The PDK used here is IHP SG13G2 with a modified .lib file: the timing, capacitance and power values were changed, while the .lef, .gds and wire RC files are unchanged. All results below are for the modified .lib, and differ from what the original PDK gives.

**src/rtl/epc_reply_buffer.sv**
```systemverilog
// Reply buffer: frames the decoded RX bit stream, packs bytes MSB-first and commits CRC-good replies to a byte FIFO.
// Optional EPC_TIMESTAMP_EN adds a 16-bit cycle timestamp to the header (3-byte header instead of 1).
module epc_reply_buffer #(
  parameter int DEPTH        = 64,
  parameter int MAX_BITS     = 128,
  parameter int IDLE_TIMEOUT = 64
) (
  input  logic       clk,
  input  logic       rst,
  input  logic       frame_start,
  input  logic       in_dat,
  input  logic       in_vld,
  input  logic       crc_ok,
  output logic [7:0] out_dat,
  output logic       out_vld,
  input  logic       out_rdy,
  output logic       out_last,
  output logic       frame_good,
  output logic       frame_bad,
  output logic       overflow
);

  localparam int AW = $clog2(DEPTH);
  localparam int PW = AW + 1;
  localparam int TW = $clog2(IDLE_TIMEOUT + 1);
`ifdef EPC_TIMESTAMP_EN
  localparam int HDR = 3;
`else
  localparam int HDR = 1;
`endif
  localparam logic [PW-1:0] DEPTH_P = PW'(DEPTH);
  localparam logic [PW-1:0] HDR_P   = PW'(HDR);
  localparam logic [7:0]    MAX_P   = 8'(MAX_BITS);
  localparam logic [TW-1:0] TMO_P   = TW'(IDLE_TIMEOUT);
  localparam logic [1:0]    HLAST_P = 2'(HDR - 1);

  typedef enum logic [1:0] {IDLE, COLLECT, CHECK} state_t;

  logic [7:0] mem [DEPTH];

  state_t        state_q, state_d;
  logic [PW-1:0] rd_q, rd_d;
  logic [PW-1:0] wr_com_q, wr_com_d;
  logic [PW-1:0] wr_spec_q, wr_spec_d;
  logic [7:0]    bit_cnt_q, bit_cnt_d;
  logic [7:0]    shreg_q, shreg_d;
  logic [TW-1:0] tmo_q, tmo_d;
  logic          ovf_q, ovf_d;
  logic          pend_q, pend_d;
  logic          good_q, good_d;
  logic          bad_q, bad_d;
  logic          ovfp_q, ovfp_d;
  logic          in_data_q, in_data_d;
  logic [1:0]    hdr_pos_q, hdr_pos_d;
  logic [5:0]    rem_q, rem_d;

  logic          start;
  logic          wa_en;
  logic [AW-1:0] wa_addr;
  logic [7:0]    wa_data;
  logic          hdr_we;
  logic [PW-1:0] used;
  logic          byte_fits;
  logic          hdr_fits;
  logic [7:0]    shreg_shift;
  logic [7:0]    bit_cnt_inc;
  logic [7:0]    pad_byte;
  logic          pad_need;
  logic          ovf_eff;
  logic [PW-1:0] wr_end;
  logic          xfer;
  logic [8:0]    hdr_rem;
  logic [5:0]    rem_sel;

`ifdef EPC_TIMESTAMP_EN
  logic [15:0]   ts_cnt_q;
  logic [15:0]   ts_q;
  logic [AW-1:0] hdr_a1;
  logic [AW-1:0] hdr_a2;
  assign hdr_a1 = wr_com_q[AW-1:0] + AW'(1);
  assign hdr_a2 = wr_com_q[AW-1:0] + AW'(2);
`endif

  assign used        = wr_spec_q - rd_q;
  assign byte_fits   = used < DEPTH_P;
  assign hdr_fits    = (wr_com_q + HDR_P - rd_q) <= DEPTH_P;
  assign shreg_shift = {shreg_q[6:0], in_dat};
  assign bit_cnt_inc = bit_cnt_q + 8'd1;
  assign pad_need    = bit_cnt_q[2:0] != 3'd0;
  // Left-justify the partial byte so the first received bit lands in bit 7.
  assign pad_byte    = shreg_q << (4'd8 - {1'b0, bit_cnt_q[2:0]});
  assign ovf_eff     = ovf_q | (pad_need & ~byte_fits);

  always_comb begin
    state_d   = state_q;
    wr_com_d  = wr_com_q;
    wr_spec_d = wr_spec_q;
    bit_cnt_d = bit_cnt_q;
    shreg_d   = shreg_q;
    tmo_d     = tmo_q;
    ovf_d     = ovf_q;
    pend_d    = pend_q;
    good_d    = 1'b0;
    bad_d     = 1'b0;
    ovfp_d    = 1'b0;
    start     = 1'b0;
    wa_en     = 1'b0;
    wa_addr   = wr_spec_q[AW-1:0];
    wa_data   = shreg_shift;
    hdr_we    = 1'b0;
    wr_end    = wr_spec_q;
    case (state_q)
      IDLE: begin
        pend_d = 1'b0;
        start  = frame_start | pend_q;
      end
      COLLECT: begin
        pend_d = 1'b0;
        if (frame_start) begin
          bad_d = 1'b1;
          start = 1'b1;
        end else if (bit_cnt_q == MAX_P || tmo_q == TMO_P) begin
          if (bit_cnt_q == 8'd0) begin
            state_d   = IDLE;
            wr_spec_d = wr_com_q;
          end else begin
            state_d = CHECK;
          end
        end else if (in_vld) begin
          shreg_d   = shreg_shift;
          bit_cnt_d = bit_cnt_inc;
          tmo_d     = '0;
          if (bit_cnt_inc[2:0] == 3'd0) begin
            if (byte_fits) begin
              wa_en     = 1'b1;
              wr_spec_d = wr_spec_q + PW'(1);
            end else begin
              ovf_d = 1'b1;
            end
          end
        end else begin
          tmo_d = tmo_q + TW'(1);
        end
      end
      CHECK: begin
        pend_d  = frame_start;
        state_d = IDLE;
        if (pad_need && byte_fits) begin
          wa_en   = 1'b1;
          wa_data = pad_byte;
          wr_end  = wr_spec_q + PW'(1);
        end
        if (crc_ok && !ovf_eff) begin
          hdr_we    = 1'b1;
          wr_com_d  = wr_end;
          wr_spec_d = wr_end;
          good_d    = 1'b1;
        end else begin
          wr_spec_d = wr_com_q;
          bad_d     = 1'b1;
          ovfp_d    = ovf_eff;
        end
      end
      default: state_d = IDLE;
    endcase
    // Abort and fresh start share one path; wr_com_q is the rollback base either way.
    if (start) begin
      state_d   = COLLECT;
      wr_spec_d = wr_com_q + HDR_P;
      bit_cnt_d = '0;
      shreg_d   = '0;
      tmo_d     = '0;
      ovf_d     = ~hdr_fits;
    end
  end

  assign out_vld  = rd_q != wr_com_q;
  assign out_dat  = out_vld ? mem[rd_q[AW-1:0]] : 8'h00;
  assign out_last = out_vld & in_data_q & (rem_q == 6'd1);
  assign xfer     = out_vld & out_rdy;
  assign hdr_rem  = ({1'b0, out_dat} + 9'd7) >> 3;
  assign rem_sel  = (hdr_pos_q == 2'd0) ? hdr_rem[5:0] : rem_q;

  always_comb begin
    rd_d      = rd_q;
    in_data_d = in_data_q;
    hdr_pos_d = hdr_pos_q;
    rem_d     = rem_q;
    if (xfer) begin
      rd_d = rd_q + PW'(1);
      if (in_data_q) begin
        rem_d = rem_q - 6'd1;
        if (rem_q == 6'd1) in_data_d = 1'b0;
      end else begin
        rem_d = rem_sel;
        if (hdr_pos_q == HLAST_P) begin
          hdr_pos_d = 2'd0;
          in_data_d = rem_sel != 6'd0;
        end else begin
          hdr_pos_d = hdr_pos_q + 2'd1;
        end
      end
    end
  end

  always_ff @(posedge clk) begin
    if (rst) begin
      state_q   <= IDLE;
      rd_q      <= '0;
      wr_com_q  <= '0;
      wr_spec_q <= '0;
      bit_cnt_q <= '0;
      shreg_q   <= '0;
      tmo_q     <= '0;
      ovf_q     <= 1'b0;
      pend_q    <= 1'b0;
      good_q    <= 1'b0;
      bad_q     <= 1'b0;
      ovfp_q    <= 1'b0;
      in_data_q <= 1'b0;
      hdr_pos_q <= '0;
      rem_q     <= '0;
    end else begin
      state_q   <= state_d;
      rd_q      <= rd_d;
      wr_com_q  <= wr_com_d;
      wr_spec_q <= wr_spec_d;
      bit_cnt_q <= bit_cnt_d;
      shreg_q   <= shreg_d;
      tmo_q     <= tmo_d;
      ovf_q     <= ovf_d;
      pend_q    <= pend_d;
      good_q    <= good_d;
      bad_q     <= bad_d;
      ovfp_q    <= ovfp_d;
      in_data_q <= in_data_d;
      hdr_pos_q <= hdr_pos_d;
      rem_q     <= rem_d;
    end
  end

`ifdef EPC_TIMESTAMP_EN
  always_ff @(posedge clk) begin
    if (rst) begin
      ts_cnt_q <= '0;
      ts_q     <= '0;
    end else begin
      ts_cnt_q <= ts_cnt_q + 16'd1;
      if (start) ts_q <= ts_cnt_q;
    end
  end
`endif

  always_ff @(posedge clk) begin
    if (wa_en) mem[wa_addr] <= wa_data;
    if (hdr_we) begin
      mem[wr_com_q[AW-1:0]] <= bit_cnt_q;
`ifdef EPC_TIMESTAMP_EN
      mem[hdr_a1] <= ts_q[15:8];
      mem[hdr_a2] <= ts_q[7:0];
`endif
    end
  end

  assign frame_good = good_q;
  assign frame_bad  = bad_q;
  assign overflow   = ovfp_q;

endmodule

```
**config.mk**
```make
export PLATFORM = ihp-sg13g2
export DESIGN_NAME = epc_reply_buffer
export DESIGN_NICKNAME = d
export VERILOG_FILES = /design/src/rtl/epc_reply_buffer.sv
export SDC_FILE = /design/constraint.sdc
export NUM_CORES = 1
export LEC_CHECK = 0
export BUFFER_PORTS_ARGS = -buffer_cell sg13g2_buf_2
export CAP_MARGIN = 40
export CORE_MARGIN = 20
export CORE_UTILIZATION = 64
export DETAILED_ROUTE_END_ITERATION = 10
export HOLD_SLACK_MARGIN = 0.02
export LIB_FILES = /design/modified/sg13g2_stdcell_typ_1p20V_25C.lib
export PLACE_DENSITY = 0.83
export SYNTH_ARGS = -nofsm -noshare
export SYNTH_HDL_FRONTEND = slang
export SYNTH_SLANG_ARGS = --single-unit
```
**constraint.sdc**
```tcl
create_clock -name clk -period 1.65 [get_ports clk]
set_input_delay 0.0825 -clock clk [delete_from_list [all_inputs] [get_ports clk]]
set_output_delay 0.0825 -clock clk [all_outputs]
set_load 0.01 [all_outputs]
```
**ihp-sg13g2_excerpts/config.mk**
```make
# Some lines of ihp-sg13g2/config.mk
# The design's config.mk overrides what is set with ?=.
export DONT_USE_CELLS += \
sg13g2_lgcp_1 \
sg13g2_sighold \
sg13g2_slgcp_1 \
sg13g2_dfrbp_2
export IO_PLACER_V ?= Metal2
export IO_PLACER_H ?= Metal3
export MIN_ROUTING_LAYER    ?= Metal2
export MAX_ROUTING_LAYER    ?= Metal5
```
**ihp-sg13g2_excerpts/tech.lef**
```lef
# Some lines of ihp-sg13g2/lef/sg13g2_tech.lef
LAYER Metal2
  TYPE ROUTING ;
  DIRECTION VERTICAL ;
  PITCH 0.48 ;
  WIDTH 0.20 ;
END Metal2
LAYER Metal3
  TYPE ROUTING ;
  DIRECTION HORIZONTAL ;
  PITCH 0.42 ;
  WIDTH 0.20 ;
END Metal3
LAYER Metal4
  TYPE ROUTING ;
  DIRECTION VERTICAL ;
  PITCH 0.48 ;
  WIDTH 0.20 ;
END Metal4
LAYER Metal5
  TYPE ROUTING ;
  DIRECTION HORIZONTAL ;
  PITCH 0.42 ;
  WIDTH 0.20 ;
END Metal5
# Some lines of ihp-sg13g2/lef/sg13g2_stdcell.lef
SITE CoreSite
  CLASS CORE ;
  SIZE 0.48 BY 3.78 ;
END CoreSite
```
**ihp-sg13g2_excerpts/setRC.tcl**
```tcl
# Some lines of ihp-sg13g2/setRC.tcl
# Resistance in kohm and capacitance in pF, per um of wire. Final timing uses extracted values instead.
set_layer_rc -layer Metal2 -resistance 2.53519E-03 -capacitance 1.69121E-04
set_layer_rc -layer Metal3 -resistance 1.54329E-03 -capacitance 1.82832E-04
set_layer_rc -layer Metal4 -resistance 6.31424E-04 -capacitance 1.66454E-04
set_layer_rc -layer Metal5 -resistance 6.84051E-04 -capacitance 8.57431E-05
set_wire_rc -signal -resistance 2.07259E-03 -capacitance 1.73072E-04
set_wire_rc -clock -resistance 2.48603E-03 -capacitance 1.44812E-04
```
**ihp-sg13g2_excerpts/modified/cells.lib**
```liberty
/* modified .lib (not the original values) */
/* An excerpt, not the whole library; the values are the modified ones that the flow read. Cells:
   for some kinds of gate, the type with the most total area after synthesis of run 1. Some cells of
   the worst setup path after synthesis of run 1 are included. Some of that path's arcs have their
   delay table, with only the index points near the path's slews and loads. Of an arc's conditions,
   only those that set its delay on the path are kept. Further tables are examples, with their first
   few index points only. Other cells, attributes and tables are omitted. */
/* /design/modified/sg13g2_stdcell_typ_1p20V_25C.lib (modified) */
library (sg13g2_stdcell_typ_1p20V_25C) {
  delay_model : table_lookup;
  capacitive_load_unit (1,pf);
  leakage_power_unit : "1pW";
  time_unit : "1ns";
  voltage_unit : "1V";
  nom_voltage : 1.2;
  power_lut_template (POWER_7x7ds1) {
    variable_1 : input_transition_time;
    variable_2 : total_output_net_capacitance;
  }
  lu_table_template (TIMING_DELAY_7x7ds1) {
    variable_1 : input_net_transition;
    variable_2 : total_output_net_capacitance;
  }
  power_lut_template (passive_POWER_7x1ds1) {
    variable_1 : input_transition_time;
  }
  cell (sg13g2_a21oi_1) {
    area : 9.072;
    cell_leakage_power : 190.032;
    pin (Y) {
      direction : "output";
      function : "!((A1*A2)+B1)";
      max_capacitance : 0.3;
    }
    pin (A1) {
      direction : "input";
      capacitance : 0.00271253;
    }
    pin (A2) {
      direction : "input";
      capacitance : 0.00274454;
    }
    pin (B1) {
      direction : "input";
      capacitance : 0.00259046;
    }
  }
  cell (sg13g2_a221oi_1) {
    area : 14.5152;
    pin (Y) {
      direction : "output";
      function : "!((A1*A2)+(B1*B2)+C1)";
      max_capacitance : 0.3;
      timing () {
        related_pin : "B1";
        timing_sense : negative_unate;
        timing_type : combinational;
        when : "(A1 * !A2 * B2 * !C1)";
        cell_rise (TIMING_DELAY_7x7ds1) {
          index_1 ("0.0186, 0.0966, 0.174");
          index_2 ("0.001, 0.0234");
          values ( \
            "0.0639419, 0.198475", \
            "0.0818104, 0.218387", \
            "0.0948626, 0.235784" \
          );
        }
      }
    }
    pin (A1) {
      direction : "input";
      capacitance : 0.0026699;
    }
    pin (A2) {
      direction : "input";
      capacitance : 0.00270222;
    }
    pin (B1) {
      direction : "input";
      capacitance : 0.00263208;
    }
    pin (B2) {
      direction : "input";
      capacitance : 0.00271853;
    }
    pin (C1) {
      direction : "input";
      capacitance : 0.00257031;
    }
  }
  cell (sg13g2_and2_1) {
    area : 9.072;
    cell_leakage_power : 213.296;
    pin (X) {
      direction : "output";
      function : "(A*B)";
      max_capacitance : 0.3;
      timing () {
        related_pin : "A";
        timing_sense : positive_unate;
        timing_type : combinational;
        cell_rise (TIMING_DELAY_7x7ds1) {
          index_1 ("0.0186, 0.0966");
          index_2 ("0.001, 0.0234, 0.039");
          values ( \
            "0.0629826, 0.128328, 0.169846", \
            "0.0935628, 0.159833, 0.201278" \
          );
        }
      }
    }
    pin (A) {
      direction : "input";
      capacitance : 0.00239001;
    }
    pin (B) {
      direction : "input";
      capacitance : 0.00238395;
    }
  }
  cell (sg13g2_buf_2) {
    area : 9.072;
    cell_leakage_power : 348.566;
    pin (X) {
      direction : "output";
      function : "A";
      max_capacitance : 0.6;
    }
    pin (A) {
      direction : "input";
      capacitance : 0.00277642;
    }
  }
  cell (sg13g2_buf_8) {
    area : 23.5872;
    pin (X) {
      direction : "output";
      function : "A";
      max_capacitance : 2.4;
      timing () {
        related_pin : "A";
        timing_sense : positive_unate;
        timing_type : combinational;
        cell_rise (TIMING_DELAY_7x7ds1) {
          index_1 ("0.0186, 0.0966, 0.174");
          index_2 ("0.001, 0.1872, 0.312");
          values ( \
            "0.0419028, 0.0965332, 0.129434", \
            "0.0702589, 0.125771, 0.15856", \
            "0.088707, 0.145692, 0.17841" \
          );
        }
      }
    }
    pin (A) {
      direction : "input";
      capacitance : 0.00907973;
    }
  }
  cell (sg13g2_dfrbpq_1) {
    area : 48.9888;
    cell_leakage_power : 913.824;
    pin (Q) {
      direction : "output";
      function : "IQ";
      max_capacitance : 0.3;
      timing () {
        related_pin : "CLK";
        timing_sense : non_unate;
        timing_type : rising_edge;
        cell_rise (TIMING_DELAY_7x7ds1) {
          index_1 ("0.0186, 0.0966");
          index_2 ("0.001, 0.0234");
          values ( \
            "0.12505, 0.177245", \
            "0.155106, 0.207762" \
          );
        }
      }
    }
    pin (CLK) {
      direction : "input";
      capacitance : 0.00221574;
      internal_power () {
        rise_power (passive_POWER_7x1ds1) {
          index_1 ("0.0186, 0.0966");
          values ( \
            "0.015576, 0.0150313" \
          );
        }
      }
    }
    pin (D) {
      direction : "input";
      capacitance : 0.0011357;
    }
    pin (RESET_B) {
      direction : "input";
      capacitance : 0.00406933;
    }
    ff (IQ,IQN) {
      clear : "RESET_B'";
      clocked_on : "CLK";
      next_state : "D";
    }
  }
  cell (sg13g2_inv_1) {
    area : 5.4432;
    cell_leakage_power : 112.146;
    pin (Y) {
      direction : "output";
      function : "!(A)";
      max_capacitance : 0.3;
      timing () {
        related_pin : "A";
        timing_sense : negative_unate;
        timing_type : combinational;
        cell_rise (TIMING_DELAY_7x7ds1) {
          index_1 ("0.0186, 0.0966, 0.174");
          index_2 ("0.001, 0.0234");
          values ( \
            "0.0185082, 0.0764072", \
            "0.0358501, 0.114641", \
            "0.0445134, 0.144927" \
          );
        }
      }
    }
    pin (A) {
      direction : "input";
      capacitance : 0.00223661;
    }
  }
  cell (sg13g2_mux2_1) {
    area : 18.144;
    cell_leakage_power : 310.387;
    pin (X) {
      direction : "output";
      function : "(!S*A0)+(S*A1)";
      max_capacitance : 0.3;
      timing () {
        related_pin : "A1";
        timing_sense : positive_unate;
        timing_type : combinational;
        cell_fall (TIMING_DELAY_7x7ds1) {
          index_1 ("0.0186, 0.0966");
          index_2 ("0.001, 0.0234");
          values ( \
            "0.0805046, 0.142567", \
            "0.1068, 0.169683" \
          );
        }
      }
      internal_power () {
        related_pin : "S";
        rise_power (POWER_7x7ds1) {
          index_1 ("0.0186, 0.0966, 0.174");
          index_2 ("0.001, 0.0234");
          values ( \
            "0.0127982, 0.0133349", \
            "0.0126695, 0.0131789", \
            "0.0126255, 0.0130351" \
          );
        }
      }
    }
    pin (A0) {
      direction : "input";
      capacitance : 0.00194638;
    }
    pin (A1) {
      direction : "input";
      capacitance : 0.00201923;
    }
    pin (S) {
      direction : "input";
      capacitance : 0.00353522;
    }
  }
  cell (sg13g2_nand2_1) {
    area : 7.2576;
    cell_leakage_power : 85.3079;
    pin (Y) {
      direction : "output";
      function : "!(A*B)";
      max_capacitance : 0.3;
    }
    pin (A) {
      direction : "input";
      capacitance : 0.00294365;
    }
    pin (B) {
      direction : "input";
      capacitance : 0.00303768;
    }
  }
  cell (sg13g2_nand3_1) {
    area : 9.072;
    pin (Y) {
      direction : "output";
      function : "!(A*B*C)";
      max_capacitance : 0.3;
      timing () {
        related_pin : "B";
        timing_sense : negative_unate;
        timing_type : combinational;
        cell_rise (TIMING_DELAY_7x7ds1) {
          index_1 ("0.0186, 0.0966");
          index_2 ("0.001, 0.0234");
          values ( \
            "0.0191992, 0.0605119", \
            "0.0370806, 0.088675" \
          );
        }
      }
    }
    pin (A) {
      direction : "input";
      capacitance : 0.00293737;
    }
    pin (B) {
      direction : "input";
      capacitance : 0.00306968;
    }
    pin (C) {
      direction : "input";
      capacitance : 0.00303875;
    }
  }
  cell (sg13g2_nor2_1) {
    area : 7.2576;
    cell_leakage_power : 153.408;
    pin (Y) {
      direction : "output";
      function : "!(A+B)";
      max_capacitance : 0.3;
    }
    pin (A) {
      direction : "input";
      capacitance : 0.00273661;
    }
    pin (B) {
      direction : "input";
      capacitance : 0.00262715;
    }
  }
  cell (sg13g2_nor3_2) {
    area : 16.3296;
    pin (Y) {
      direction : "output";
      function : "!(A+B+C)";
      max_capacitance : 0.6;
      timing () {
        related_pin : "B";
        timing_sense : negative_unate;
        timing_type : combinational;
        cell_fall (TIMING_DELAY_7x7ds1) {
          index_1 ("0.0186, 0.0966");
          index_2 ("0.001, 0.0468");
          values ( \
            "0.0223567, 0.0679725", \
            "0.0455907, 0.108282" \
          );
        }
      }
    }
    pin (A) {
      direction : "input";
      capacitance : 0.00518372;
    }
    pin (B) {
      direction : "input";
      capacitance : 0.00517662;
    }
    pin (C) {
      direction : "input";
      capacitance : 0.00501466;
    }
  }
  cell (sg13g2_o21ai_1) {
    area : 9.072;
    cell_leakage_power : 126.64;
    pin (Y) {
      direction : "output";
      function : "!((A1+A2)*B1)";
      max_capacitance : 0.3;
      timing () {
        related_pin : "A1";
        timing_sense : negative_unate;
        timing_type : combinational;
        cell_rise (TIMING_DELAY_7x7ds1) {
          index_1 ("0.0186, 0.0966, 0.174");
          index_2 ("0.001, 0.0234, 0.039");
          values ( \
            "0.0461206, 0.154303, 0.228379", \
            "0.0657903, 0.176662, 0.250934", \
            "0.07858, 0.195798, 0.270341" \
          );
        }
      }
      internal_power () {
        related_pin : "B1";
        rise_power (POWER_7x7ds1) {
          index_1 ("0.0186, 0.0966");
          index_2 ("0.001, 0.0234, 0.039");
          values ( \
            "0.00222672, 0.00290197, 0.00289195", \
            "0.00202507, 0.00259164, 0.00264287" \
          );
        }
      }
    }
    pin (A1) {
      direction : "input";
      capacitance : 0.00259609;
    }
    pin (A2) {
      direction : "input";
      capacitance : 0.00257226;
    }
    pin (B1) {
      direction : "input";
      capacitance : 0.00247142;
    }
  }
  cell (sg13g2_or2_1) {
    area : 9.072;
    cell_leakage_power : 175.789;
    pin (X) {
      direction : "output";
      function : "(A+B)";
      max_capacitance : 0.3;
      timing () {
        related_pin : "B";
        timing_sense : positive_unate;
        timing_type : combinational;
        cell_fall (TIMING_DELAY_7x7ds1) {
          index_1 ("0.0186, 0.0966");
          index_2 ("0.001, 0.0234");
          values ( \
            "0.068813, 0.120636", \
            "0.0943816, 0.146897" \
          );
        }
      }
    }
    pin (A) {
      direction : "input";
      capacitance : 0.00224656;
    }
    pin (B) {
      direction : "input";
      capacitance : 0.00209038;
    }
  }
  cell (sg13g2_tiehi) {
    area : 7.2576;
    cell_leakage_power : 108.003;
    pin (L_HI) {
      direction : "output";
      function : "1";
    }
  }
  cell (sg13g2_xnor2_1) {
    area : 14.5152;
    cell_leakage_power : 257.092;
    pin (Y) {
      direction : "output";
      function : "!(A^B)";
      max_capacitance : 0.3;
      timing () {
        related_pin : "A";
        timing_sense : non_unate;
        timing_type : combinational;
        cell_rise (TIMING_DELAY_7x7ds1) {
          index_1 ("0.0186, 0.0966, 0.174");
          index_2 ("0.001, 0.0234");
          values ( \
            "0.0511323, 0.17523", \
            "0.0770215, 0.205468", \
            "0.0931044, 0.231585" \
          );
        }
      }
    }
    pin (A) {
      direction : "input";
      capacitance : 0.00399147;
    }
    pin (B) {
      direction : "input";
      capacitance : 0.0036127;
    }
  }
}
```
(results with the modified .lib)
# Word-level counts from Yosys, hierarchy flattened
# Memories as Yosys holds them, arrays and structs flattened. A register that Yosys moved wholly into a read port is not among the register bits.
# Cells that the tools add are included.
[op_classes]
add_sub_neg = 11
order_cmp = 2
eq_ne = 18
shifts = 1
n_mux = 52
bitwise = 13
reduce_logical = 25
[ops]
columns = ["cell", "count"]
rows = [
  ["$mux W7", 10],
  ["$add A7 B1 Y7 const B", 4],
  ["$mux W1", 25],
  ["$mux W6", 4],
  ["$mux W8", 3],
  ["$ne A4 B4 Y1 const B", 4],
  ["$pmux W7 S2", 1],
  ["$sub A7 B7 Y7", 2],
  ["$reduce_and A6 Y1", 2],
  ["$ne A2 B2 Y1 const B", 5],
  ["$add A8 B3 Y9 const B", 1],
  ["$reduce_and A3 Y1", 3],
  ["$add A8 B1 Y8 const B", 1],
  ["$eq A8 B8 Y1 const B", 1],
  ["$logic_not A8 Y1", 1],
  ["$mux W2", 4],
  ["$pmux W1 S2", 4],
  ["$reduce_bool A2 Y1", 4],
  ["$shl A8 B4 Y8", 1],
  ["$eq A7 B7 Y1 const B", 1],
  ["$le A7 B7 Y1 const B", 1],
  ["$lt A7 B7 Y1 const B", 1],
  ["$ne A7 B7 Y1", 1],
  ["$not A1 Y1", 7],
  ["22 further kinds", 31],
]
[word_totals]
regBits = 60
ramBits = 512
inputBits = 7
output_inout_bits = 13
word_cells = 139
mem_count = 1
[mem_list]
columns = ["memory", "depth", "width", "rd", "rd_clocked_by_memory_dff", "wr", "line", "source"]
rows = [
  ["mem", 64, 8, 1, 1, 2, "39", "logic [7:0] mem [DEPTH];"],
]

# Longest topological paths before layout
# Gate-level depths: netlist of run 1.
[logic_depth]
ltp_word = 11
ltp_mapped = 20
ltp_nobuf = 11

# Worst setup path after synthesis of run 1
# OpenSTA, ideal clock, no wires.
[synth_path]
kind = "register to register"
startpoint = "reg bit_cnt_q[1]"
endpoint = "mem mem[16][6]"
t_arrival_ps = 1352
required_ps = 1554
setup_slack_ps = 202
path_stages_with_launch = 20
n_path_buf = 9
cell_sequence = "dfrbpq_1 buf_8 nor3_2 buf_4 nand3_1 buf_2 nand3_1 buf_4 or3_1 or2_1 buf_4 a221oi_1 buf_2 buf_8 nand3_1 buf_2 nor2_2 buf_4 mux2_1 mux2_1"
[synth_rtl]
columns = ["element", "line", "source"]
rows = [
  ["start: declaration", "45", "logic [7:0] bit_cnt_q, bit_cnt_d;"],
  ["start signal: assignment", "228", "bit_cnt_q <= bit_cnt_d;"],
  ["end: declaration", "39", ""],
]

# Cells and area after synthesis of run 1, for the excerpt's cell types
[synth_cells_by_type]
columns = ["lib_cell", "count", "total_area_um2"]
rows = [
  ["dfrbpq_1", 578, 28315.5],
  ["mux2_1", 333, 6042.0],
  ["o21ai_1", 524, 4753.7],
  ["nand2_1", 416, 3019.2],
  ["a21oi_1", 241, 2186.4],
  ["nor2_1", 299, 2170.0],
  ["buf_2", 200, 1814.4],
  ["nand3_1", 96, 870.9],
  ["a221oi_1", 42, 609.6],
  ["buf_8", 23, 542.5],
  ["xnor2_1", 29, 420.9],
  ["inv_1", 65, 353.8],
  ["and2_1", 35, 317.5],
  ["or2_1", 24, 217.7],
  ["nor3_2", 1, 16.3],
  ["tiehi", 1, 7.3],
  ["other types (23)", 925, 12997.4],
  ["all cells", 3832, 64655.2],
]

# Worst setup path after synthesis of run 1, arc by arc
# OpenSTA, ideal clock, no wires.
[synth_launch]
kind = "register to register"
launch_clock_arrival_ns = 0.0000
[synth_path_arcs]
columns = ["lib_cell", "arc", "edge_in_out", "in_slew_ns", "output_load_pF", "cell_delay_ns", "t_out_ns"]
rows = [
  ["dfrbpq_1", "CLK to Q", "rise to rise", 0.0000, 0.0092, 0.1370, 0.1370],
  ["buf_8", "A to X", "rise to rise", 0.0390, 0.0216, 0.0554, 0.1924],
  ["nor3_2", "B to Y", "rise to fall", 0.0189, 0.0038, 0.0252, 0.2176],
  ["buf_4", "A to X", "fall to fall", 0.0246, 0.0249, 0.0614, 0.2791],
  ["nand3_1", "B to Y", "fall to rise", 0.0255, 0.0028, 0.0242, 0.3033],
  ["buf_2", "A to X", "rise to rise", 0.0222, 0.0118, 0.0558, 0.3590],
  ["nand3_1", "B to Y", "rise to fall", 0.0271, 0.0038, 0.0474, 0.4064],
  ["buf_4", "A to X", "fall to fall", 0.0406, 0.0150, 0.0621, 0.4685],
  ["or3_1", "C to X", "fall to fall", 0.0205, 0.0044, 0.0998, 0.5683],
  ["or2_1", "B to X", "fall to fall", 0.0308, 0.0038, 0.0792, 0.6475],
  ["buf_4", "A to X", "fall to fall", 0.0244, 0.0106, 0.0539, 0.7014],
  ["a221oi_1", "B1 to Y", "fall to rise", 0.0177, 0.0028, 0.0747, 0.7761],
  ["buf_2", "A to X", "rise to rise", 0.0712, 0.0187, 0.0816, 0.8576],
  ["buf_8", "A to X", "rise to rise", 0.0383, 0.0380, 0.0600, 0.9176],
  ["nand3_1", "C to Y", "rise to fall", 0.0248, 0.0027, 0.0453, 0.9629],
  ["buf_2", "A to X", "fall to fall", 0.0384, 0.0148, 0.0667, 1.0296],
  ["nor2_2", "B to Y", "fall to rise", 0.0272, 0.0041, 0.0369, 1.0665],
  ["buf_4", "A to X", "rise to rise", 0.0364, 0.0305, 0.0784, 1.1450],
  ["mux2_1", "S to X", "rise to fall", 0.0358, 0.0020, 0.1236, 1.2685],
  ["mux2_1", "A1 to X", "fall to fall", 0.0275, 0.0011, 0.0839, 1.3524],
]
[synth_path_end]
t_arrival_ns = 1.3524
required_ns = 1.5542
setup_slack_ns = 0.2018

(results with the modified .lib)
==> results of run 1 <==
## power groups by stage
stage,clock network (uW),logic (uW),registers [uW]
finish,13800,460,26600
detailed placement,0,394,26700
global placement,0,388,26700
floorplan,0,297,26700
global route,14200,505,26600
CTS,13700,403,26600
## how the worst max path moves through the flow
stage | slack (ps) | start | endpoint | cells past startpoint
after floorplan | 200 | bit_cnt_q[1] | mem[16][6] | 19
after global placement | -100 | register | in_data_q | 12
after detailed placement | -140 | register | in_data_q | 12
after CTS | 4 | register | in_data_q | 13
after global routing | -70 | register | in_data_q | 13
final | -70 | register | in_data_q | 13
## stage by stage
stage               setup slack [ps]  cells  utilization (%)  TNS [ps]  power [uW]
global route                  -70.30   4725            75.88    -614.7       41310
floorplan                      201.8   4409                -         0       27010
CTS                            4.351   4675            75.05         0       40700
global placement              -99.51   4571            70.42    -154.8       27110
detailed placement            -142.2   4571            70.42    -258.8       27120
finish                        -74.01   4725            75.88    -114.3       40880
## layout make-up
class	count	area [sq um]	share of cell area, %
Clock buffer	97	4400	5.825
Timing Repair Buffer	752	7185	9.513
Inverter	70	399.2	0.5285
Sequential cell	578	28330	37.51
Multi-Input combinational cell	2649	31000	41.05
Clock inverter	1	18.14	0.02402
Tie cell	578	4195	5.554
## sequential cells by signal, indices dropped and copies added, names as in the netlist, 2 cells and up, named ones only
| register | cells |
|---|---|
| wr_com_q | 7 |
| rd_q | 7 |
| hdr_pos_q | 2 |
| shreg_q | 8 |
| state_q | 2 |
| tmo_q | 7 |
| mem | 512 |
| bit_cnt_q | 8 |
| wr_spec_q | 7 |
| rem_q | 6 |
## layer usage
layer   GRT usage, %  up-vias  share of wire [%]
Metal1             -    15160                  -
Metal4         3.543      179                 14
Metal2         40.43    15560                 42
Metal3         26.78     2712                 42
Metal5        0.4221        -                1.3
## cell usage in the layout, fill, tap and decap left out, drive strengths merged
cell	netlist	final
buf	534	845
tiehi	1	578
dfrbpq	578	578
o21ai	524	524
nand2	419	419
mux2	333	333
nor2	305	305
a21oi	242	242
mux4	133	133
nand3	96	96
nand2b	96	96
a22oi	73	73
inv	70	71
a21o	65	65
nor3	63	63
nand4	61	61
a221oi	42	42
nor4	40	40
and2	35	35
nor2b	30	30
xnor2	29	29
or2	24	24
and3	16	16
xor2	8	8
nand3b	7	7
dlygate4sd3	0	4
or4	3	3
and4	3	3
or3	2	2
## kinds of logic after synthesis
family	after synthesis	share of synthesized area, %
AOI/OAI and AO/OA	946	14.20
xor gates and xnor gates	37	0.8307
buffers and inverters	604	8.497
DFF	578	43.79
muxes	466	17.18
other	1	0.01123
and+or+nand+nor	1200	15.48
## worst max-delay path: cells and delay by family, from the launching register on
kind / cells / cell delay (ps)
DFF: 1 / 160
buffers and inverters: 4 / 310
and+or+nand+nor: 3 / 430
AOI/OAI and AO/OA: 3 / 310
muxes: 2 / 290
xor gates and xnor gates: 1 / 120
## what timing repair did
| action | CTS | global route |
|---|---|---|
| setup endpoints to repair | 39 | 362 |
| hold buffers | 3 | 1 |
| pin swaps | 6 | 31 |
| endpoints found under the hold margin | 14 | 1 |
| resized for setup | 25 | 75 |
| setup buffers | 3 | 52 |
==> results, run 1 <==
- The clock transition at the registers of the reported paths is 20 ps.
- Data on the critical path arrives at its endpoint at 1870 ps.
- For this block, the initial DRC count from the detailed router was 3653.
- The net count reported at finish is 4726.
- After layout, the worst path uses 104.5% of the clock period.
- The worst-skew pair later-pin latency is 250 ps.
- Entering global routing, the biggest net connects 17 pins.
- STA classifies the critical path endpoint as a register.
- The checks that failed: fanout limit, setup timing.
- In this run the most critical hold path is launched from out_rdy.
- The die covers 128100 sq um.
- The first global-routing pass estimated 250500 um of wire.
- 0 antenna diodes ended up in the layout.
- The detailed router put a total of 75000 um of wire on Metal2.
- The cell type of the slowest stage on the worst timing path is sg13g2_and4_2.
- The row count is 83.
- The number of well taps is 0.
- The critical path goes through buf_8 > buf_8 > buf_1 > mux4_1 > mux2_1 > a22oi_1 > a221oi_1 > buf_1 > nor2b_2 > and4_2 > xnor2_1 > and3_1 > a221oi_1.
- The number of max-fanout violations in the final report came to 1.
- At the worst endpoint, the required time is 1800 ps.
- For this design the top-level I/O count stands at 20.
- Setup violations remaining at the end of the flow were counted as 3.
- The final critical delay including setup and external delays is 1724 ps.
- The routed length on Metal4 is 24620 um.
- The total iterations of the first detailed-routing run is 5.
- The count of input and output buffers is 19.
- Global routing finished with a remaining overflow of 0.
- The post-synthesis instance area is 64660 sq um.
- The average vias per placed instance is 7.114.
- Counting the fill cells in the layout gives 3990.
- The path with the worst hold slack has its endpoint at hdr_pos_q[0].
- The largest vdd supply drop is 19.37 mV.
- The flow ran to the end, but the final reports show violations.
- Of the total power, the share spent switching nets is 11.30%.
- The area of the placeable core is 99540 sq um.
- The starting utilization of the core area is 64.95%.
- The detailed-route wire length is 176600 um.
- The post-synthesis to final-layout area growth is 16.81%.
- The number of hold violations in the final report was 0.
- Detailed placement finished with a half-perimeter wire length of 134400 um.
- The worst register-to-register path has a depth of 13.
- Between clock sinks in the finished design, the worst skew comes to 6.832 ps.
- The chip height is 357.9 um.
- The most used flip-flop cell after synthesis is sg13g2_dfrbpq_1.
- In this run, flip-flops and latches consume 65.0% of the power.
- After detailed routing, the average wire length per cell comes to 37.37 um.
- The detailed-route DRC error count is 0.
- The share of the Yosys chip area taken by registers is 43.79%.
- The number of global-route vias before repair is 31000.
- The average cell area after synthesis is 16.87 sq um.
- The number of antenna violations at the first check in global routing was 0.
- The number of cells traversed by the worst hold path is 4.
- The delay contributed by the slowest stage of the critical path is 190 ps.
- Hold is met by 74.24 ps.
- The largest total area in the synthesized netlist belongs to sg13g2_dfrbpq_1.
- Counting every instance in the synthesized netlist gives 3832.
- The placed instances occupy a cell area of 70100 sq um.
- In this run the tightest slew margin relative to its limit is 78.52%.
- The TritonCTS clock tree is built.
- In the final layout, the share of cells above drive strength 1 is 8.847%.
- For this run, the number of Yosys warnings is 1.
- After synthesis, the cell types taking the most area are sg13g2_dfrbpq_1 44%, sg13g2_mux2_1 9.3%, sg13g2_mux4_1 7.8%.
- The remaining antenna violation count after routing is 0.
- The fmax is 580.0 MHz.
- The worst register-to-register path ends at in_data_q.
- By count the netlist is led by 578 x sg13g2_dfrbpq_1, 524 x sg13g2_o21ai_1, 416 x sg13g2_nand2_1.
- Global routing used 17.38% of the available tracks.
- The final setup slack of the worst path is -74.01 ps.
- In this run the worst path has a maximum fanout of 8.
- Summed over all nets, the switching power comes to 4620 uW.
- The critical path startpoint category is a register.
- Yosys instantiated no cell more often than sg13g2_dfrbpq_1.
- The floorplan step set the die width to 357.9 um.
- The number of buffers between clock root and the deepest sink is 3.
- Setup repair after global routing could not meet its margin everywhere.
- The worst min-delay path class is primary input to register.
- The setup slack of the worst register-to-register path is -70 ps.
- The slew of the pin with the lowest slew margin is 538.5 ps.
- The global placement routability congestion is 0.6221.
- The H-tree was split into 4 levels.
- The total of flip-flops plus latches after synthesis is 578.
- The type of the setup path with the least slack is register to register.
- The clock power share is 33.9%.
- The number of sinks handled by clock tree synthesis is 578.
- The Metal3 wire length is 74680 um.
- The tool flagged a number of max-cap violations equal to 0.
- The fraction of power consumed by combinational cells is 1.1%.
- For this design the static power due to leakage is 3.599 uW.
- The cell sitting at the root of the clock tree is a sg13g2_buf_16.
- The share of the synthesized area in the top cell type is 43.79%.
- The final max-slew violation count came to 0.
- The final cell area excluding filler cells is 75530 sq um.
- The internal power is 36260 uW.
- Counting distinct cell types in the post-synthesis netlist gives 39.
- Dividing total power by cell area gives a power density of 541.3 nW/um^2.
- The routed layout has 33610 vias.
- The clock buffer count from CTS is 90.
Note: power is estimated with default switching activity, not from simulation.
==> run 2, diff against run 1 <==
==> constraint.sdc (replaced) <==
create_clock -name clk -period 1.6 [get_ports clk]
set_input_delay 0.08 -clock clk [delete_from_list [all_inputs] [get_ports clk]]
set_output_delay 0.08 -clock clk [all_outputs]
set_load 0.01 [all_outputs]
(results with the modified .lib)
==> results, run 2 (synthesis gave the netlist of run 1 again) <==
- Headroom to the max-slew limit came out at 82.73%.
- After detailed routing, the number of remaining DRC violations is 0.
- The starting utilization of the core area is 64.95%.
- TritonCTS built the clock tree.
- In this design, the stage delay of the slowest critical-path cell is 170 ps.
- The run finished, with violations left.
- The clock drives 578 sinks.
- The design received a total of 0 well taps at floorplan.
- The H-tree was split into 4 levels.
- STA puts the critical path data arrival time at 1830 ps.
- Summed over all failing endpoints, the final setup total negative slack is -527.5 ps.
- The signal on the critical path passes through buf_8 > buf_8 > buf_1 > mux4_1 > o21ai_1 > a221oi_1 > buf_2 > a21oi_2 > o21ai_1 > buf_1 > and4_1 > xnor2_1 > buf_2 > and3_1 > a221oi_1.
- The largest vdd supply drop is 8.772 mV.
- The pre-antenna-repair detailed-routing pass consisted of 5 iterations.
- The library cell used most frequently in the layout, excluding fill and tap cells, is sg13g2_tiehi.
- The detailed placement HPWL is 134700 um.
- The setup slack of the worst register-to-register path is -80 ps.
- Once placement finished, the instance area stood at 70770 sq um.
- The cell depth of the worst flop-to-flop path is 15.
- The chip height is 357.9 um.
- The number of inserted diodes is 0.
- The final reports fail on fanout limit, setup timing.
- The critical path is of the register to register type.
- The critical path startpoint category is a register.
- The final cell area excluding filler cells is 76710 sq um.
- Along the worst path, the maximum fanout reaches 8.
- After layout, the worst setup slack is -80.21 ps.
- The area taken by flip-flops and latches is 28330 sq um.
- The maximum number of pins on one net before global-route repair is 17.
- Clock-pin slew was measured on the worst setup and hold paths at 20 ps.
- The number of antenna violations at the first check in global routing is 1.
- After global routing the overflow that remains totals 0.
- The beginning of the worst hold path is crc_ok.
- For this design the static power due to leakage is 3.571 uW.
- Setup repair after global routing could not meet its margin everywhere.
- Setup violations remaining at the end of the flow were counted as 47.
- The worst setup timing slack at the placement stage is -144.3 ps.
- The floorplan step defined a die boundary enclosing 128100 sq um.
- The cell type of the slowest stage on the worst timing path is sg13g2_a221oi_1.
- The net count reported at finish is 4776.
- The detailed-route wire length is 181000 um.
- The clock buffer count from CTS is 90.
- At the end of routability-driven placement, the weighted congestion stood at 0.6037.
- Power comes to 42160 uW.
- The floorplan has 83 rows.
- At the pin with the least slew margin, the transition time is 432.9 ps.
- The worst min-delay path class is primary input to register.
- In this run the clock root is driven by a sg13g2_buf_16.
- The clock skew after layout is 18.69 ps.
- The proportion of layout cells with a drive suffix above 1 is 10.76%.
- The largest registers in the layout are mem: 512 flops, bit_cnt_q: 8 flops, shreg_q: 8 flops.
- The remaining antenna violation count after routing is 0.
- For the worst setup path, the data required time is 1750 ps.
- After layout, the worst path uses 105.0% of the clock period.
- Counting along the longest clock path gives a buffer depth of 3.
- During I/O placement, the number of pins put on the boundary was 20.
- For hold timing, the worst endpoint is wr_spec_q[6].
- In this run the horizontal extent of the chip is 357.9 um.
- The number of hold violations in the final report is 0.
- The first global-routing pass estimated 255200 um of wire.
- The kind of capture point of the worst setup path is a register.
- The number of cells traversed by the worst hold path is 6.
- The worst flop-to-flop path endpoint is in_data_q.
- For the finished layout, the period the worst path requires is 1680 ps.
- The cell area power density is 549.6 nW/um^2.
- Leaving out fill and tap cells, the most frequent cells in the layout are 578 x sg13g2_tiehi, 572 x sg13g2_dfrbpq_1, 524 x sg13g2_o21ai_1, 480 x sg13g2_buf_1, 411 x sg13g2_nand2_1.
- The number of global-route vias before repair is 31550.
- The area occupied by multi-input gates is 31190 sq um.
- The register with the highest flop count is mem.
- The area of the placeable core is 99540 sq um.
- The count of vias placed by the detailed router is 34320.
- For this run, the total global-route usage over all layers was measured as 17.74%.
- The fmax is 595.2 MHz.
- The count of fill cells added during filler insertion is 3749.
- In this design, the largest share of critical-path delay is due to buffers and inverters.
- Clock latency on the worst-skew pair, taken at its later pin, is 260 ps.
- The post-synthesis to final-layout area growth is 18.65%.
- The count of routing violations after the opening detailed-route iteration is 3886.
- The buffering stage count on the worst path with inverters included is 6.
- The count of input and output buffers is 19.
- The final max-slew violation count is 0.
- The number of max-fanout violations in the final report is 1.
- Max-cap violations in this run came to 0.
- Using the TritonRoute via totals, the vias-per-cell ratio works out to 7.188.
- Dividing the detail-routed wire length by the instance count gives 37.91 um.
- The flip-flop count of the largest register after layout is 512.
[run 2: cell types whose count changed in the layout (fill, tap and decap cells not counted), moves of 3 or more]
cell,change
sg13g2_a21oi_1,-3
sg13g2_a21oi_2,+3
sg13g2_buf_1,-11
sg13g2_buf_2,+5
sg13g2_buf_4,+33
sg13g2_buf_8,+21
sg13g2_nand2_1,-5
sg13g2_nand2_2,+5
sg13g2_nand2b_1,-7
sg13g2_nand2b_2,+7
sg13g2_nor2_1,-13
sg13g2_nor2_2,+13
sg13g2_nor3_1,-7
sg13g2_nor3_2,+7
[run 2: worst max-delay path by stage]
stage                     depth (start not counted)  slack [ps]         end
after global placement                           13        -110   in_data_q
after global routing                             15        -120   in_data_q
final                                            15         -80   in_data_q
after floorplan                                  19         150  mem[16][6]
after CTS                                        15         -50   in_data_q
after detailed placement                         14        -140   in_data_q
[run 2: worst register-to-register path, delay by kind of cell (launching register included)]
family / cells / stage delay (ps)
AOI/OAI and AO/OA: 5 / 400
xor gates and xnor gates: 1 / 100
buffers and inverters: 6 / 540
DFF: 1 / 160
muxes: 1 / 110
and+or+nand+nor: 2 / 280
[run 2: power by group]
| part | internal (uW) | total, uW | switching, uW |
|---|---|---|---|
| registers | 27400 | 27400 | 12.1 |
| clock network | 9890 | 14300 | 4390 |
| logic | 112 | 473 | 360 |
| total | 37400 | 42200 | 4760 |
[run 2: repair_timing]
action,in CTS,in global routing
hold buffers,5,0
resized for setup,28,146
endpoints found under the setup margin,81,497
hold endpoints to repair,15,0
pin swaps,8,35
setup buffers,18,49
[run 2: final cells by class]
class,count,share of cell area (%)
timing repair buffer,802,10.67
sequential,578,36.92
clock buffer,97,5.735
tie,578,5.468
multi-input combinational,2649,40.65
clock inverter,1,0.02365
inverter,70,0.5251
[run 2: stage by stage]
stage	hold WS (ps)	util [%]	instances
floorplan	193.0	-	4409
global placement	200.1	71.10	4611
detailed placement	204.1	71.10	4611
CTS	100.9	75.93	4732
global route	74.04	77.07	4775
finish	138.3	77.07	4775
[run 2: metal layers]
| metal | global-route usage (%) | routed length, um | vias to the layer above |
|---|---|---|---|
| Metal1 | - | - | 15280 |
| Metal2 | 41.03 | 76620 | 15980 |
| Metal3 | 27.68 | 77280 | 2896 |
| Metal4 | 3.136 | 24710 | 164 |
| Metal5 | 0.6652 | 2426 | - |
==> run 3, diff against run 2 <==
--- a/config.mk
+++ b/config.mk
@@ -7,12 +7,14 @@
 export LEC_CHECK = 0
 export BUFFER_PORTS_ARGS = -buffer_cell sg13g2_buf_2
 export CAP_MARGIN = 40
-export CORE_MARGIN = 20
-export CORE_UTILIZATION = 64
+export CELL_PAD_IN_SITES_DETAIL_PLACEMENT = 0
+export CELL_PAD_IN_SITES_GLOBAL_PLACEMENT = 1
+export CORE_MARGIN = 17
+export CORE_UTILIZATION = 52
 export DETAILED_ROUTE_END_ITERATION = 10
 export HOLD_SLACK_MARGIN = 0.02
 export LIB_FILES = /design/modified/sg13g2_stdcell_typ_1p20V_25C.lib
-export PLACE_DENSITY = 0.83
+export PLACE_DENSITY_LB_ADDON = 0.1
 export SYNTH_ARGS = -nofsm -noshare
 export SYNTH_HDL_FRONTEND = slang
 export SYNTH_SLANG_ARGS = --single-unit
(results with the modified .lib)
==> results, run 3 (synthesis gave the netlist of run 1 again) <==
- The run finished, with violations left.
- The checks that failed: fanout limit, setup timing.
- For the worst setup path, the data required time is 1750 ps.
- Of the total power, registers draw 64.8%.
- The worst flop-to-flop path endpoint is in_data_q.
- In this run the tightest slew margin relative to its limit is 84.53%.
- STA classifies the critical path endpoint as a register.
- The final critical delay including setup and external delays is 1708 ps.
- Relative to the synthesized area, the layout overhead comes to 22.69%.
- The worst min-delay path class is primary input to register.
- The final setup violation count is 9.
- The global placement routability congestion is 0.5744.
- For this configuration, the core starts out at a cell density of 52.77%.
- Setup repair after global routing could not meet its margin everywhere.
- The switching power of the nets is 4875 uW.
- The count of nets left with antenna violations once routing finished came out at 0.
- The root buffer cell chosen for the clock tree is sg13g2_buf_16.
- In the routed layout, each cell is associated on average with a via count of 6.581.
- The number of antenna violations at the first check in global routing is 0.
- At the pin with the least slew margin, the transition time is 387.9 ps.
- The static leakage is 5.821 uW.
- The setup slack of the worst register-to-register path is -110 ps.
- STA classifies the critical path startpoint as a register.
- The number of sinks handled by clock tree synthesis is 578.
- OpenSTA, run right after detailed placement, puts the worst setup slack at -320.6 ps.
- Data on the critical path arrives at its endpoint at 1860 ps.
- The largest registers in the layout are mem: 512 flops, bit_cnt_q: 8 flops, shreg_q: 8 flops.
- Max-cap violations in this run came to 0.
- The number of hold violations in the final report is 0.
- The highest net fanout along the worst path is 7.
- The layout has 6058 filler cells.
- The largest vdd supply drop is 64.98 mV.
- The core region is 122500 sq um.
- The clock passes through at most 3 buffers.
- After layout, the worst path uses 106.7% of the clock period.
- The number of max-fanout violations in the final report is 1.
- The CTS H-tree depth is 4.
- During placement, the flow inserted port buffers numbering 19.
- Net switching is 11.53% of the power.
- The TritonCTS clock tree is built.
- Per report_power, the clock group accounts for 34.1% of the total.
- For the worst flop-to-flop path, the logic depth is 17.
- The clock transition at the registers of the reported paths is 20 ps.
- For this design the ratio of total power to cell area is 533.1 nW/um^2.
- Between clock sinks in the finished design, the worst skew comes to 11.58 ps.
- The number of cells traversed by the worst hold path is 5.
- For hold timing, the worst endpoint is frame_bad.
- The maximum number of pins on one net before global-route repair is 17.
- From left edge to right edge, the die measures 386.6 um.
- Buffers inserted during clock tree synthesis total 90.
- After detailed routing, the number of remaining DRC violations is 0.
- The clock reaches the later pin of the worst-skew pair after 260 ps.
- The number of top-level pins is 20.
- The routed wirelength normalized by instance count is 37.68 um.
- For this block, the routed nets add up to 184400 um of wire.
- In the layout the commonest cells are 578 x sg13g2_tiehi, 571 x sg13g2_dfrbpq_1, 524 x sg13g2_o21ai_1, 473 x sg13g2_buf_1, 415 x sg13g2_nand2_1.
- The count of vias placed by the detailed router is 32200.
- The library cell used most frequently in the layout, excluding fill and tap cells, is sg13g2_tiehi.
- The register with the highest flop count is mem.
- The die is 386.6 um tall.
- The first global-routing pass estimated 259800 um of wire.
- For this block, the initial DRC count from the detailed router was 2797.
- The detailed placement HPWL is 144800 um.
- The register with the most flip-flops in the layout has 512 of them.
- The die area is 149500 sq um.
- The proportion of layout cells with a drive suffix above 1 is 12.78%.
- The final max-slew violation count was 0.
- The internal power is 37410 uW.
- The tightest hold path in the finished design has a slack of 142.2 ps.
- The type of the setup path with the least slack is register to register.
- The number of global-route vias before repair came to 31130.
- Global routing consumed, over all layers together, 15.67% of the routing resources.
- The beginning of the worst hold path is crc_ok.
- Across all setup checks in the final design, the least slack found is -107.9 ps.
- The fmax is 585.5 MHz.
- Per report_power, the combinational group accounts for 1.2% of the total.
- The number of well taps is 0.
- The row count is 92.
- The first TritonRoute pass finished after 5 iterations.
- The setup TNS after final layout is -404.7 ps.
- The total global routing overflow is 0.
- The net count of the finished layout is 4892.
run 3: cell types whose count changed in the layout (fill, tap and decap cells not counted), moves of 7 or more:
| cell | previous run | this run |
|---|---|---|
| sg13g2_buf_4 | 94 | 104 |
| sg13g2_buf_2 | 147 | 170 |
| sg13g2_buf_1 | 480 | 473 |
| sg13g2_nor3_1 | 51 | 58 |
| sg13g2_buf_16 | 103 | 114 |
| sg13g2_buf_8 | 70 | 149 |
| sg13g2_nor3_2 | 12 | 5 |
run 3: stage by stage:
step	power, uW	cells	area, sq um	utilization, %
after floorplan	27860	4409	68850	-
after global placement	27990	4717	72910	59.51
after detailed placement	28000	4718	72920	59.51
after CTS	42200	4849	78100	63.74
after global routing	42800	4891	79330	64.74
final	42290	4892	79330	64.75
run 3: repair_timing:
item	in CTS	in global routing
setup buffers	32	55
endpoints found under the hold margin	16	0
pin swaps	28	46
hold buffers	5	0
endpoints found under the setup margin	49	463
gates resized for setup	63	139
run 3: worst max-delay path, cell delays in order (launching register included):
cell and delay (ps):
sg13g2_dfrbpq_2 150, sg13g2_buf_8 70, sg13g2_buf_1 70, sg13g2_buf_8 60
sg13g2_buf_8 60, sg13g2_buf_8 60, sg13g2_mux4_1 110, sg13g2_nand2b_1 50
sg13g2_o21ai_1 90, sg13g2_a221oi_1 140, sg13g2_buf_2 100, sg13g2_nand4_1 80
sg13g2_nand3_1 40, sg13g2_buf_4 80, sg13g2_and4_1 190, sg13g2_xnor2_1 110
sg13g2_and3_1 120, sg13g2_a221oi_1 40
run 3: how the worst max path moves through the flow:
stage / end / slack [ps] / cells past startpoint
4_1_cts: out_dat[6] / -80 / 15
2_1_floorplan: mem[16][6] / 150 / 19
3_3_place_gp: in_data_q / -330 / 13
5_1_grt: out_dat[6] / -170 / 14
3_5_place_dp: in_data_q / -320 / 13
6_report: in_data_q / -110 / 17
run 3: layer usage:
metal   vias up  routed length [um]  global-route usage (%)
Metal1    15510                   -                       -
Metal2    15240               84230                   35.45
Metal3     1394               86460                   26.95
Metal4       56               13220                   1.091
Metal5        -                 443                       0
run 3: power by group through the flow:
| stage | sequential, uW | combinational [uW] | clock, uW |
|---|---|---|---|
| after CTS | 27400 | 448 | 14300 |
| after global placement | 27600 | 436 | 0 |
| after floorplan | 27600 | 306 | 0 |
| after global routing | 27400 | 539 | 14900 |
| final | 27400 | 486 | 14400 |
| after detailed placement | 27600 | 438 | 0 |
run 3: cell type report:
| type | instances | area, sq um | area share, % |
|---|---|---|---|
| antenna | 1 | 5.443 | 0.006861 |
| clock buffer | 97 | 4400 | 5.546 |
| clock inverter | 1 | 18.14 | 0.02287 |
| inverter | 70 | 411.9 | 0.5192 |
| multi-input combinational | 2649 | 31120 | 39.23 |
| sequential | 578 | 28330 | 35.71 |
| tie | 578 | 4195 | 5.288 |
| timing repair buffer | 918 | 10850 | 13.68 |
